**config.mk**
```make
export PLATFORM = asap7
export DESIGN_NAME = match_sequencer_flat
export DESIGN_NICKNAME = d
export VERILOG_FILES = /design/src/rtl/speechrec_pkg.sv /design/src/rtl/match_sequencer_if.sv /design/src/rtl/sad_accumulator.sv /design/src/rtl/match_sequencer.sv /design/src/flat_wrapper.sv
export SDC_FILE = /design/constraint.sdc
export NUM_CORES = 1
export LEC_CHECK = 0
export BUFFER_PORTS_ARGS = -buffer_cell BUFx2_ASAP7_75t_R
export CELL_PAD_IN_SITES_DETAIL_PLACEMENT = 1
export CELL_PAD_IN_SITES_GLOBAL_PLACEMENT = 1
export CORE_ASPECT_RATIO = 0.7
export CORE_MARGIN = 1
export CORE_UTILIZATION = 52
export CORNER = TC
export CTS_CLUSTER_SIZE = 12
export DETAILED_ROUTE_END_ITERATION = 7
export PLACE_DENSITY_LB_ADDON = 0.15
export SYNTH_ARGS = -nofsm -noshare
export SYNTH_HDL_FRONTEND = slang
export SYNTH_SLANG_ARGS = --single-unit
```
**constraint.sdc**
```tcl
# times in ps, capacitances in fF
create_clock -name clk -period 1560 [get_ports clk]
set_input_delay 234 -clock clk [delete_from_list [all_inputs] [get_ports clk]]
set_output_delay 234 -clock clk [all_outputs]
set_load 5 [all_outputs]
```
**src/rtl/speechrec_pkg.sv**
```systemverilog
// Shared types, default sizes and width helpers for the speech matcher.
package speechrec_pkg;

    localparam int unsigned N_SAMPLES_DEF   = 1000;
    localparam int unsigned N_TEMPLATES_DEF = 4;
    localparam int unsigned SAMPLE_W_DEF    = 10;

    // $clog2 that never returns 0, so single-entry ranges still get a 1-bit field.
    function automatic int unsigned clog2_min1(input int unsigned n);
        return (n > 1) ? $clog2(n) : 1;
    endfunction

    // Wide enough for N_SAMPLES terms of at most 2^sample_w - 1 each.
    function automatic int unsigned acc_width(input int unsigned sample_w, input int unsigned n);
        return sample_w + clog2_min1(n);
    endfunction

    localparam int unsigned ADDR_W_DEF = clog2_min1(N_SAMPLES_DEF);
    localparam int unsigned ACC_W_DEF  = acc_width(SAMPLE_W_DEF, N_SAMPLES_DEF);

    typedef enum logic [2:0] {
        StIdle,
        StPrime,
        StAccum,
        StCmp,
        StDone
    } state_e;

endpackage

```
**src/rtl/match_sequencer_if.sv**
```systemverilog
// Control, memory-read and result signals between the matcher and its neighbours.
interface match_sequencer_if
    import speechrec_pkg::*;
#(
    parameter int unsigned N_SAMPLES   = N_SAMPLES_DEF,
    parameter int unsigned N_TEMPLATES = N_TEMPLATES_DEF,
    parameter int unsigned SAMPLE_W    = SAMPLE_W_DEF
) ();
    localparam int unsigned ADDR_W = clog2_min1(N_SAMPLES);
    localparam int unsigned IDX_W  = clog2_min1(N_TEMPLATES);
    localparam int unsigned ACC_W  = acc_width(SAMPLE_W, N_SAMPLES);

    logic                start;
    logic [ADDR_W-1:0]   rd_addr;
    logic [IDX_W-1:0]    tmpl_sel;
    logic [SAMPLE_W-1:0] sample_data;
    logic [SAMPLE_W-1:0] tmpl_data;
    logic                busy;
    logic                done;
    logic                result_valid;
    logic [IDX_W-1:0]    best_idx;
    logic [ACC_W-1:0]    best_score;

    // The matcher itself.
    modport master (
        input  start, sample_data, tmpl_data,
        output rd_addr, tmpl_sel, busy, done, result_valid, best_idx, best_score
    );

    // Capture RAM, template ROM and the results consumer.
    modport slave (
        output start, sample_data, tmpl_data,
        input  rd_addr, tmpl_sel, busy, done, result_valid, best_idx, best_score
    );
endinterface

```
**src/rtl/sad_accumulator.sv**
```systemverilog
// Running sum of absolute differences between two unsigned sample streams.
module sad_accumulator #(
    parameter int unsigned SAMPLE_W = 10,
    parameter int unsigned ACC_W    = 20
) (
    input  logic                clk,
    input  logic                reset,
    input  logic                clr_i,
    input  logic                en_i,
    input  logic [SAMPLE_W-1:0] a_i,
    input  logic [SAMPLE_W-1:0] b_i,
    output logic [ACC_W-1:0]    acc_o
);
    logic [SAMPLE_W:0]   diff;
    logic [SAMPLE_W-1:0] mag;
    logic [ACC_W-1:0]    acc_q;

    // Signed difference one bit wider than the samples, then its magnitude.
    always_comb begin
        diff = {1'b0, a_i} - {1'b0, b_i};
        mag  = diff[SAMPLE_W] ? SAMPLE_W'(~diff + 1'b1) : diff[SAMPLE_W-1:0];
    end

    // Clear has priority so a new template always starts from zero.
    always_ff @(posedge clk or posedge reset) begin
        if (reset) begin
            acc_q <= '0;
        end else if (clr_i) begin
            acc_q <= '0;
        end else if (en_i) begin
            acc_q <= acc_q + ACC_W'(mag);
        end
    end

    assign acc_o = acc_q;
endmodule

```
**src/rtl/match_sequencer.sv**
```systemverilog
// Scores a captured utterance against each stored template and keeps the best match.
module match_sequencer
    import speechrec_pkg::*;
#(
    parameter int unsigned N_SAMPLES   = N_SAMPLES_DEF,
    parameter int unsigned N_TEMPLATES = N_TEMPLATES_DEF,
    parameter int unsigned SAMPLE_W    = SAMPLE_W_DEF
) (
    input logic               clk,
    input logic               reset,
    match_sequencer_if.master bus
);
    localparam int unsigned ADDR_W = clog2_min1(N_SAMPLES);
    localparam int unsigned IDX_W  = clog2_min1(N_TEMPLATES);
    localparam int unsigned ACC_W  = acc_width(SAMPLE_W, N_SAMPLES);

    localparam logic [ADDR_W-1:0] LastAddr = ADDR_W'(N_SAMPLES - 1);
    localparam logic [IDX_W-1:0]  LastTmpl = IDX_W'(N_TEMPLATES - 1);

    state_e            state_q;
    logic [ADDR_W-1:0] j_q;
    logic [ADDR_W-1:0] rd_addr_q;
    logic [IDX_W-1:0]  tmpl_sel_q;
    logic              busy_q;
    logic              done_q;
    logic              result_valid_q;
    logic [IDX_W-1:0]  best_idx_q;
    logic [ACC_W-1:0]  best_score_q;

    logic [ACC_W-1:0]  acc;
    logic              acc_clr;
    logic              acc_en;

    // Read address runs one ahead of j and parks on the last sample.
    function automatic logic [ADDR_W-1:0] sat_inc(input logic [ADDR_W-1:0] a);
        return (a == LastAddr) ? a : a + 1'b1;
    endfunction

    assign acc_clr = (state_q == StPrime);
    assign acc_en  = (state_q == StAccum);

    sad_accumulator #(
        .SAMPLE_W (SAMPLE_W),
        .ACC_W    (ACC_W)
    ) u_sad (
        .clk   (clk),
        .reset (reset),
        .clr_i (acc_clr),
        .en_i  (acc_en),
        .a_i   (bus.sample_data),
        .b_i   (bus.tmpl_data),
        .acc_o (acc)
    );

    // Sequencer FSM with all externally visible outputs registered.
    always_ff @(posedge clk or posedge reset) begin
        if (reset) begin
            state_q        <= StIdle;
            j_q            <= '0;
            rd_addr_q      <= '0;
            tmpl_sel_q     <= '0;
            busy_q         <= 1'b0;
            done_q         <= 1'b0;
            result_valid_q <= 1'b0;
            best_idx_q     <= '0;
            best_score_q   <= '0;
        end else begin
            done_q <= 1'b0;
            unique case (state_q)
                StIdle: begin
                    if (bus.start) begin
                        state_q        <= StPrime;
                        tmpl_sel_q     <= '0;
                        rd_addr_q      <= '0;
                        busy_q         <= 1'b1;
                        result_valid_q <= 1'b0;
                        best_idx_q     <= '0;
                        best_score_q   <= '1;
                    end
                end
                StPrime: begin
                    // Address 0 is on the bus now; its data arrives in the first ACCUM cycle.
                    state_q   <= StAccum;
                    j_q       <= '0;
                    rd_addr_q <= sat_inc(rd_addr_q);
                end
                StAccum: begin
                    rd_addr_q <= sat_inc(rd_addr_q);
                    if (j_q == LastAddr) begin
                        state_q <= StCmp;
                    end else begin
                        j_q <= j_q + 1'b1;
                    end
                end
                StCmp: begin
                    // Strict compare: on a tie the earlier template stays best.
                    if (acc < best_score_q) begin
                        best_score_q <= acc;
                        best_idx_q   <= tmpl_sel_q;
                    end
                    rd_addr_q <= '0;
                    if (tmpl_sel_q == LastTmpl) begin
                        state_q <= StDone;
                        done_q  <= 1'b1;
                    end else begin
                        tmpl_sel_q <= tmpl_sel_q + 1'b1;
                        state_q    <= StPrime;
                    end
                end
                StDone: begin
                    state_q        <= StIdle;
                    busy_q         <= 1'b0;
                    result_valid_q <= 1'b1;
                    tmpl_sel_q     <= '0;
                end
                default: begin
                    state_q <= StIdle;
                end
            endcase
        end
    end

    assign bus.rd_addr      = rd_addr_q;
    assign bus.tmpl_sel     = tmpl_sel_q;
    assign bus.busy         = busy_q;
    assign bus.done         = done_q;
    assign bus.result_valid = result_valid_q;
    assign bus.best_idx     = best_idx_q;
    assign bus.best_score   = best_score_q;
endmodule

```
**src/flat_wrapper.sv**
```systemverilog
// flat-port wrapper written by rule: the top's interface ports become plain ports
module match_sequencer_flat import speechrec_pkg::*;
#(
    parameter int unsigned N_SAMPLES   = N_SAMPLES_DEF,
    parameter int unsigned N_TEMPLATES = N_TEMPLATES_DEF,
    parameter int unsigned SAMPLE_W    = SAMPLE_W_DEF
)
  (clk, reset, bus_start, bus_sample_data, bus_tmpl_data, bus_rd_addr, bus_tmpl_sel, bus_busy, bus_done, bus_result_valid, bus_best_idx, bus_best_score);
  match_sequencer_if #(.N_SAMPLES(N_SAMPLES), .N_TEMPLATES(N_TEMPLATES), .SAMPLE_W(SAMPLE_W)) bus_i ();
  input logic clk;
  input logic reset;
  input wire logic [$bits(bus_i.start)-1:0] bus_start;
  input wire logic [$bits(bus_i.sample_data)-1:0] bus_sample_data;
  input wire logic [$bits(bus_i.tmpl_data)-1:0] bus_tmpl_data;
  output wire logic [$bits(bus_i.rd_addr)-1:0] bus_rd_addr;
  output wire logic [$bits(bus_i.tmpl_sel)-1:0] bus_tmpl_sel;
  output wire logic [$bits(bus_i.busy)-1:0] bus_busy;
  output wire logic [$bits(bus_i.done)-1:0] bus_done;
  output wire logic [$bits(bus_i.result_valid)-1:0] bus_result_valid;
  output wire logic [$bits(bus_i.best_idx)-1:0] bus_best_idx;
  output wire logic [$bits(bus_i.best_score)-1:0] bus_best_score;
  assign bus_i.start = bus_start;
  assign bus_i.sample_data = bus_sample_data;
  assign bus_i.tmpl_data = bus_tmpl_data;
  assign bus_rd_addr = bus_i.rd_addr;
  assign bus_tmpl_sel = bus_i.tmpl_sel;
  assign bus_busy = bus_i.busy;
  assign bus_done = bus_i.done;
  assign bus_result_valid = bus_i.result_valid;
  assign bus_best_idx = bus_i.best_idx;
  assign bus_best_score = bus_i.best_score;
  match_sequencer #(.N_SAMPLES(N_SAMPLES), .N_TEMPLATES(N_TEMPLATES), .SAMPLE_W(SAMPLE_W)) u_core (.clk(clk), .reset(reset), .bus(bus_i));
endmodule
```
==> results of run 1 <==
[sequential cells by signal (all words and copies together), names as in the netlist]
register	flops
u_core.bus.tmpl_sel	2
u_core.bus.best_idx	2
u_core.state_q	3
u_core.bus.done	1
u_core.bus.result_valid	1
u_core.u_sad.acc_o	20
u_core.j_q	10
u_core.bus.best_score	20
u_core.bus.rd_addr	10
u_core.bus.busy	1
[worst max-delay path, cell delays in order]
cell	delay [ps]
BUFx2	21
INVx1	16
AND2x2	26
FAx1	32
MAJx2	37
OAI21x1	20
AO21x1	53
NAND2x1	30
XNOR2x2	42
FAx1	45
OR3x1	27
AO32x1	25
AND5x1	41
AND2x2	24
OA31x2	30
OR3x1	17
AO21x1	75
OA211x2	52
AO21x1	17
[Yosys cell counts, types with 14 or more instances]
| master | count | area [sq um] |
|---|---|---|
| AND3x1 | 52 | 4.55 |
| AO21x1 | 45 | 3.94 |
| NOR2x1 | 20 | 1.75 |
| AOI21x1 | 32 | 3.73 |
| XNOR2x2 | 30 | 4.81 |
| OAI21x1 | 16 | 1.87 |
| NAND2x1 | 32 | 2.80 |
| INVx1 | 80 | 3.50 |
| OR3x1 | 33 | 2.89 |
| BUFx2 | 19 | 1.39 |
| AND2x2 | 33 | 2.89 |
| OA211x2 | 20 | 2.33 |
| XOR2x2 | 14 | 2.25 |
| DFFASRHQNx1 | 70 | 26.5 |
[worst max-delay path by stage]
stage / start / end / cells after the start
floorplan: bus_sample_data[0] / u_core.u_sad.acc_o[11] / 21
global placement: bus_sample_data[0] / u_core.u_sad.acc_o[10] / 19
detailed placement: bus_sample_data[0] / u_core.u_sad.acc_o[13] / 19
CTS: bus_sample_data[0] / u_core.u_sad.acc_o[13] / 19
global route: bus_sample_data[0] / u_core.u_sad.acc_o[10] / 19
finish: bus_sample_data[0] / u_core.u_sad.acc_o[10] / 19
[kinds of logic (layout without fill, tap and decap cells)]
logic type / after synthesis / in the layout / synth area share
adder cells (fa/ha/maj): 16 / 16 / 0.0270
other: 1 / 70 / 0.000518
buffers and inverters: 108 / 157 / 0.0721
flip-flops: 70 / 70 / 0.314
AND/OR/NAND/NOR: 217 / 217 / 0.236
XOR/XNOR: 48 / 48 / 0.0919
AO/OA/AOI/OAI: 173 / 173 / 0.258
[area by class of cell]
cell class	instances	share of cell area
Timing Repair Buffer	60	0.0471
Tie cell	70	0.0328
Clock buffer	14	0.0163
Multi-Input combinational cell	454	0.555
Tap cell	78	0.0244
Inverter	81	0.0385
Sequential cell	70	0.285
Clock inverter	2	0.00188
[per-stage QoR]
step	hold slack, ps	instances	instance area [sq um]	utilization	setup WS (ps)
floorplan	56.1	702	87.4	-	792
global placement	57.9	813	91.6	0.573	687
detailed placement	58.6	813	91.6	0.573	666
CTS	58.1	829	93.3	0.584	734
global route	59.6	829	93.3	0.584	707
finish	57.7	829	93.3	0.584	732
[where the power goes]
| part | internal, W | switching, W |
|---|---|---|
| registers | 0.0000629 | 0.0000206 |
| logic | 0.0000741 | 0.000105 |
| clock network | 0.0000176 | 0.0000193 |
| total | 0.000155 | 0.000145 |
[layer usage]
metal | up-vias | track usage | wire [microns]
M7 | - | 0 | 0
M6 | 0 | 0 | 0
M5 | 0 | 0.0181 | 33
M4 | 40 | 0.0270 | 146
M3 | 309 | 0.199 | 870
M2 | 3615 | 0.256 | 760
M1 | 2371 | - | -
==> results.toml, run 1 <==
[run_status]
status = "finished, final reports clean"

[clocking]
htree_levels = 3
postCtsResizedCells = 0
cts_max_path_buffers = 2
cts.clk_slew.worst_paths_ps = 23
cts-root-buf = "BUFx4"
cts_made_buffers = 9
cts_tree = "built"
holdBufCountCts = 0
clk_latency_ps = 64
post-cts-setup-buffers = 0
clock-sinks = 70

[worst_setup_path]
reg2reg_from = "u_core.u_sad.acc_o[0]"
rrSetupSlack_ps = 1043
arrival_ps = 873
r2r_cells = 10
cp-end-kind = "register"
path_max_fanout = 18
path_class = "input port to register"
startpoint_type = "input port"
r2r_end = "u_core.bus.best_idx[1]"
critPathRequiredTime_ps = 1605

[layout]
final_cell_mix = "INVx1 (79), DFFASRHQNx1 (70), TIEHIx1 (70)"
antennaDiodeCount = 0
final_nets = 771
drive_gt1_frac = 0.312
layout_commonest_cell = "INVx1"
area_growth_syn_to_layout_pct = 10.5
multiInputGateArea_sq_um = 51.7
filler_cell_count = 1187
regArea_sq_um = 26.5

[hold_path]
hold_class = "register to register"
whs_endpoint = "u_core.bus.best_score[7]"
min_from = "u_core.bus.best_score[7]"
holdPathStages = 1

[route]
drtIter0Drc = 144
final_antenna_net_count = 0
wl_per_cell_microns = 2.18
viasPerCell = 7.64
num_vias = 6335
first_pass_iters = 3
drcViolationCount = 0
routed_wl_microns = 1810

[sta]
hold_violations = 0
clock.fmax_ghz = 1.21
rsz0062_at_grt = "no"
tightestPinTransition_ps = 253
fin_crit_ps = 828
finalMaxSlewViolations = 0
fin_crit_sh = 0.531
finalClockSkew_ps = 4.69
relSlewSlack = 0.208
setup_tns_ps = 0
setup_viol = 0

[die]
design.core.area_sq_um = 160
dieArea_sq_um = 218
rows = 39
die_h_microns = 12.7
start_util = 0.528
fp.dieW_microns = 17.2
io_pins = 60

[synth]
yosys_warnings = 1
async_reset_ff_frac = 1.00
netlist_instances = 633
syn-cell-area_sq_um = 84.4
synth-main-ff-cell = "DFFASRHQNx1"
ys_types = 46
syn_avg_cell_area_sq_um = 0.133
synth-seq-cells = 70
synth_seq_area_share = 0.314

[place]
dp_hpwl_microns = 1370
io_buffers = 59
gp_congestion = 0.543

[power]
p_leak_nw = 66.0
ir_drop_v = 0.00139
power_density_nw_per_um2 = 3210
power_w = 0.000299

[global_routing]
grt_pass1_wl_microns = 2950
first_global_vias = 5942
grt_overflow_total = 0
grt_max_degree = 71
track_usage = 0.102

[flow_run]
cap_violations = 0
No activity file was read; power rests on OpenSTA's default activity.
==> run 2: changes to the inputs <==
--- a/config.mk
+++ b/config.mk
@@ -10,7 +10,7 @@
 export CELL_PAD_IN_SITES_GLOBAL_PLACEMENT = 1
 export CORE_ASPECT_RATIO = 0.7
 export CORE_MARGIN = 1
-export CORE_UTILIZATION = 52
+export CORE_UTILIZATION = 44
 export CORNER = TC
 export CTS_CLUSTER_SIZE = 12
 export DETAILED_ROUTE_END_ITERATION = 7
==> constraint.sdc (replaced) <==
# times in ps, capacitances in fF
create_clock -name clk -period 710 [get_ports clk]
set_input_delay 106.5 -clock clk [delete_from_list [all_inputs] [get_ports clk]]
set_output_delay 106.5 -clock clk [all_outputs]
set_load 5 [all_outputs]
==> run 2 against run 1 <==
Non-clock buffer count increased by 6. Flip-flop and latch count unchanged. Total power increased by 120%. Clock power increased by 120%. Via count decreased by 0.28%. Combinational power increased by 120%. Final cell count increased by 1.4%. Die area increased by 16%. Worst setup slack got worse by 640 ps. Sequential power increased by 120%. Highest routed layer unchanged.
==> results.toml, run 2 (synthesis results as in run 1) <==
[sta]
finalClockSkew_ps = 4.45
hold_violations = 0
setup_tns_ps = 0
finalMaxSlewViolations = 0
fin_crit_ps = 616
setup_ws_ps = 93.9
relSlewSlack = 0.221
tightestPinTransition_ps = 249
fin_crit_sh = 0.868
rsz0062_at_grt = "no"
setup_viol = 0
clock.fmax_ghz = 1.62

[clocking]
cts_tree = "built"
postCtsResizedCells = 0
cts-root-buf = "BUFx4"
clock-sinks = 70
clk_latency_ps = 64
holdBufCountCts = 0
cts_max_path_buffers = 2
cts_made_buffers = 9
cts.clk_slew.worst_paths_ps = 25
post-cts-setup-buffers = 0
htree_levels = 3

[route]
num_vias = 6317
drcViolationCount = 0
drtIter0Drc = 218
final_antenna_net_count = 0
viasPerCell = 7.51
first_pass_iters = 4
routed_wl_microns = 1810
wl_per_cell_microns = 2.15

[power]
switching_share = 0.485
power_density_nw_per_um2 = 7050
power_frac_clock = 0.122
p_leak_nw = 66.9
p_comb_frac = 0.601
sequentialPowerShare = 0.277
p_int_w = 0.000341
power_w = 0.000662
p_sw_w = 0.000321
ir_drop_v = 0.00328

[place]
dp_hpwl_microns = 1380
io_buffers = 59
pre_cts_ws_ps = 23.6
placed_cell_area_sq_um = 92.3
gp_congestion = 0.578

[die]
start_util = 0.450
io_pins = 60
die_h_microns = 13.6
dieArea_sq_um = 252
design.core.area_sq_um = 187
rows = 42
fp.dieW_microns = 18.6

[flow_run]
cap_violations = 0

[layout]
area_growth_syn_to_layout_pct = 11.3
final_nets = 777
fin_area_sq_um = 93.9
filler_cell_count = 1332
fin_util = 0.501
antennaDiodeCount = 0
drive_gt1_frac = 0.317
layout_commonest_cell = "INVx1"
final_cell_mix = "INVx1 (79), DFFASRHQNx1 (70), TIEHIx1 (70)"

[worst_setup_path]
rrSetupSlack_ps = 218
r2r_end = "u_core.j_q[9]"
arrival_ps = 662
cp-end-kind = "register"
path_class = "input port to register"
reg2reg_from = "u_core.state_q[1]"
path_max_fanout = 18
r2r_cells = 10
startpoint_type = "input port"
critPathRequiredTime_ps = 756

[hold_path]
min_from = "u_core.bus.best_score[6]"
holdPathStages = 1
whs_endpoint = "u_core.bus.best_score[6]"
hold_class = "register to register"

[global_routing]
grt_max_degree = 71
grt_pass1_wl_microns = 2930
first_global_vias = 6004
grt_overflow_total = 0
track_usage = 0.0897

[run_status]
status = "finished, final reports clean"
run 2: how the worst max path moves through the flow:
stage               slack, ps                     end  cells past startpoint               start
floorplan                  69  u_core.u_sad.acc_o[11]                     21  bus_sample_data[0]
global placement           42  u_core.u_sad.acc_o[16]                     20  bus_sample_data[0]
global route               75  u_core.u_sad.acc_o[15]                     20  bus_sample_data[0]
finish                     94  u_core.u_sad.acc_o[15]                     20  bus_sample_data[0]
CTS                        93  u_core.u_sad.acc_o[13]                     20  bus_sample_data[0]
detailed placement         24  u_core.u_sad.acc_o[13]                     20  bus_sample_data[0]
run 2: layout make-up:
class | count | area, sq um | share of cell area
tie cells | 70 | 3.06 | 0.0326
clock inverters | 5 | 0.394 | 0.00419
well taps | 84 | 2.45 | 0.0261
multi-input cells | 454 | 51.7 | 0.551
inverters | 81 | 3.59 | 0.0382
repair buffers | 66 | 4.91 | 0.0523
flip-flops and latches | 70 | 26.5 | 0.283
clock buffers | 11 | 1.27 | 0.0135
run 2: worst max-delay path: stages:
cell,delay [ps]
BUFx2,21
INVx1,17
AND2x2,26
FAx1,33
MAJx2,36
OAI21x1,13
AO21x1,31
NAND2x1,19
XNOR2x2,40
FAx1,45
OR3x1,27
AO32x1,24
AND5x1,41
AND2x2,24
OA31x2,31
OR3x1,18
AO21x1,18
BUFx3,35
OA211x2,37
AO21x1,16
run 2: power groups by stage:
stage | clock [W] | sequential [W] | combinational, W
final | 0.0000804 | 0.000183 | 0.000398
after global routing | 0.0000852 | 0.000187 | 0.000417
after floorplan | 0 | 0.000167 | 0.000373
after global placement | 0 | 0.000185 | 0.000392
after detailed placement | 0 | 0.000186 | 0.000399
after CTS | 0.0000814 | 0.000184 | 0.000400
run 2: metrics by stage:
| step | std cells | hold slack [ps] |
|---|---|---|
| 3_5_place_dp | 825 | 58.6 |
| 2_1_floorplan | 702 | 56.1 |
| 3_3_place_gp | 825 | 58.0 |
| 6_report | 841 | 57.5 |
| 5_1_grt | 841 | 60.0 |
| 4_1_cts | 841 | 57.9 |
run 2: layer usage:
metal / wire length, microns / GRT usage / up-vias
M1: - / - / 2384
M3: 842 / 0.170 / 252
M7: 0 / 0 / -
M6: 0 / 0 / 0
M4: 126 / 0.0250 / 42
M2: 805 / 0.226 / 3639
M5: 33 / 0.0165 / 0
==> run 3: changes to the inputs <==
--- a/config.mk
+++ b/config.mk
@@ -10,11 +10,12 @@
 export CELL_PAD_IN_SITES_GLOBAL_PLACEMENT = 1
 export CORE_ASPECT_RATIO = 0.7
 export CORE_MARGIN = 1
-export CORE_UTILIZATION = 44
+export CORE_UTILIZATION = 49
 export CORNER = TC
 export CTS_CLUSTER_SIZE = 12
 export DETAILED_ROUTE_END_ITERATION = 7
 export PLACE_DENSITY_LB_ADDON = 0.15
+export REMOVE_ABC_BUFFERS = 1
 export SYNTH_ARGS = -nofsm -noshare
 export SYNTH_HDL_FRONTEND = slang
 export SYNTH_SLANG_ARGS = --single-unit
==> constraint.sdc (replaced) <==
# times in ps, capacitances in fF
create_clock -name clk -period 620 [get_ports clk]
set_input_delay 93 -clock clk [delete_from_list [all_inputs] [get_ports clk]]
set_output_delay 93 -clock clk [all_outputs]
set_load 5 [all_outputs]
==> run 3 against run 2 <==
Clock-buffer cell count grew 1. Critical path depth unchanged. Utilization grew 6.1 points. Non-clock buffer count is 9 higher. Critical endpoint is now u_core.u_sad.acc_o[17]. Highest routed layer unchanged.
==> results.toml, run 3 (synthesis results as in run 1) <==
[place]
pre_cts_ws_ps = -14.6
placed_cell_area_sq_um = 93.0
dp.cells = 830
dp_hpwl_microns = 1430
io_buffers = 59
gp_congestion = 0.572

[power]
power_density_nw_per_um2 = 8150
ir_drop_v = 0.00324
p_leak_nw = 68.3

[sta]
relSlewSlack = 0.440
finalClockSkew_ps = 4.96
setup_ws_ps = 46.1
fin_crit_ps = 574
finalMaxSlewViolations = 0
rsz0062_at_grt = "no"
fin_crit_sh = 0.926
hold_violations = 0
clock.fmax_ghz = 1.74
tightestPinTransition_ps = 179
hold-worst-slack_ps = 52.6
setup_tns_ps = 0
setup_viol = 0

[clocking]
cts.clk_slew.worst_paths_ps = 23
postCtsResizedCells = 0
post-cts-setup-buffers = 0
cts_made_buffers = 9
cts_max_path_buffers = 2
holdBufCountCts = 0
cts-root-buf = "BUFx4"
htree_levels = 3
clk_latency_ps = 64
clock-sinks = 70
cts_tree = "built"

[layout]
fin_cells = 846
regArea_sq_um = 26.5
layout_commonest_cell = "INVx1"
fin_area_sq_um = 94.8
antennaDiodeCount = 0
area_growth_syn_to_layout_pct = 12.4
filler_cell_count = 1224
drive_gt1_frac = 0.325
final_cell_mix = "INVx1 (79), DFFASRHQNx1 (70), TIEHIx1 (70)"
final_nets = 786
multiInputGateArea_sq_um = 51.7

[worst_setup_path]
cp-end-kind = "register"
path_class = "input port to register"
path_max_fanout = 18
startpoint_type = "input port"
critPathRequiredTime_ps = 664
arrival_ps = 618

[route]
wl_per_cell_microns = 2.18
drtIter0Drc = 123
drcViolationCount = 0
viasPerCell = 7.65
final_antenna_net_count = 0
num_vias = 6474
routed_wl_microns = 1840
first_pass_iters = 4

[run_status]
status = "finished, final reports clean"

[die]
dieArea_sq_um = 230
rows = 40
design.core.area_sq_um = 169
die_h_microns = 13.0
start_util = 0.501
io_pins = 60
fp.dieW_microns = 17.7

[flow_run]
cap_violations = 0

[global_routing]
grt_pass1_wl_microns = 2970
track_usage = 0.0986
grt_max_degree = 41
grt_overflow_total = 0
first_global_vias = 6000

[hold_path]
hold_class = "input port to async pin"
-- run 3: cell types whose count changed in the layout (fill, tap and decap cells not counted), sizes merged --
| cell | change |
|---|---|
| BUF | +10 |
| INV | -1 |
-- run 3: path summary, 6_finish.rpt --
path	startpoint	end	slack, ps	depth (start not counted)
setup / recovery	bus_sample_data[0]	u_core.u_sad.acc_o[17]	46	20
hold / removal	reset	u_core.bus.best_score[14]	53	2
setup reg to reg	u_core.u_sad.acc_o[2]	u_core.bus.best_score[5]	116	11
hold reg to reg	u_core.bus.best_score[6]	u_core.bus.best_score[6]	57	1
max in group asynchronous	reset	u_core.bus.result_valid	447	3
min in group clk	u_core.bus.best_score[6]	u_core.bus.best_score[6]	57	1
-- run 3: final cells by class --
cell class | count | area share
inverter | 81 | 0.0378
sequential | 70 | 0.280
multi-input combinational | 454 | 0.545
clock buffer | 12 | 0.0161
tie | 70 | 0.0323
clock inverter | 4 | 0.00323
timing repair buffer | 75 | 0.0607
tap | 80 | 0.0246
-- run 3: worst max-delay path, stage by stage --
cell     delay, ps
BUFx2           16
INVx1           10
AND2x2          23
FAx1            34
MAJx2           36
OAI21x1         12
AO21x1          27
NAND2x1         16
XNOR2x2         39
FAx1            44
OR3x1           27
AO32x1          24
AND5x1          42
AND2x2          24
OA31x2          30
OR3x1           18
AO21x1          21
BUFx6f          26
OA211x2         31
AO21x1          17
-- run 3: per-stage QoR --
stage	power, W	util
after global placement	0.000666	0.552
after detailed placement	0.000676	0.552
final	0.000773	0.563
after floorplan	0.000582	-
after CTS	0.000774	0.563
after global routing	0.000803	0.563
-- run 3: report_power, final --
part	switching, W	internal (W)
logic	0.000271	0.000197
registers	0.0000480	0.000158
clock network	0.0000498	0.0000489
-- run 3: per-layer routing --
metal / wire length (microns) / global-route usage / part of all wire
M5: 37 / 0.0198 / 0.020
M3: 854 / 0.187 / 0.46
M6: 0 / 0 / 0
M4: 167 / 0.0251 / 0.091
M2: 783 / 0.252 / 0.42
M7: 0 / 0 / 0
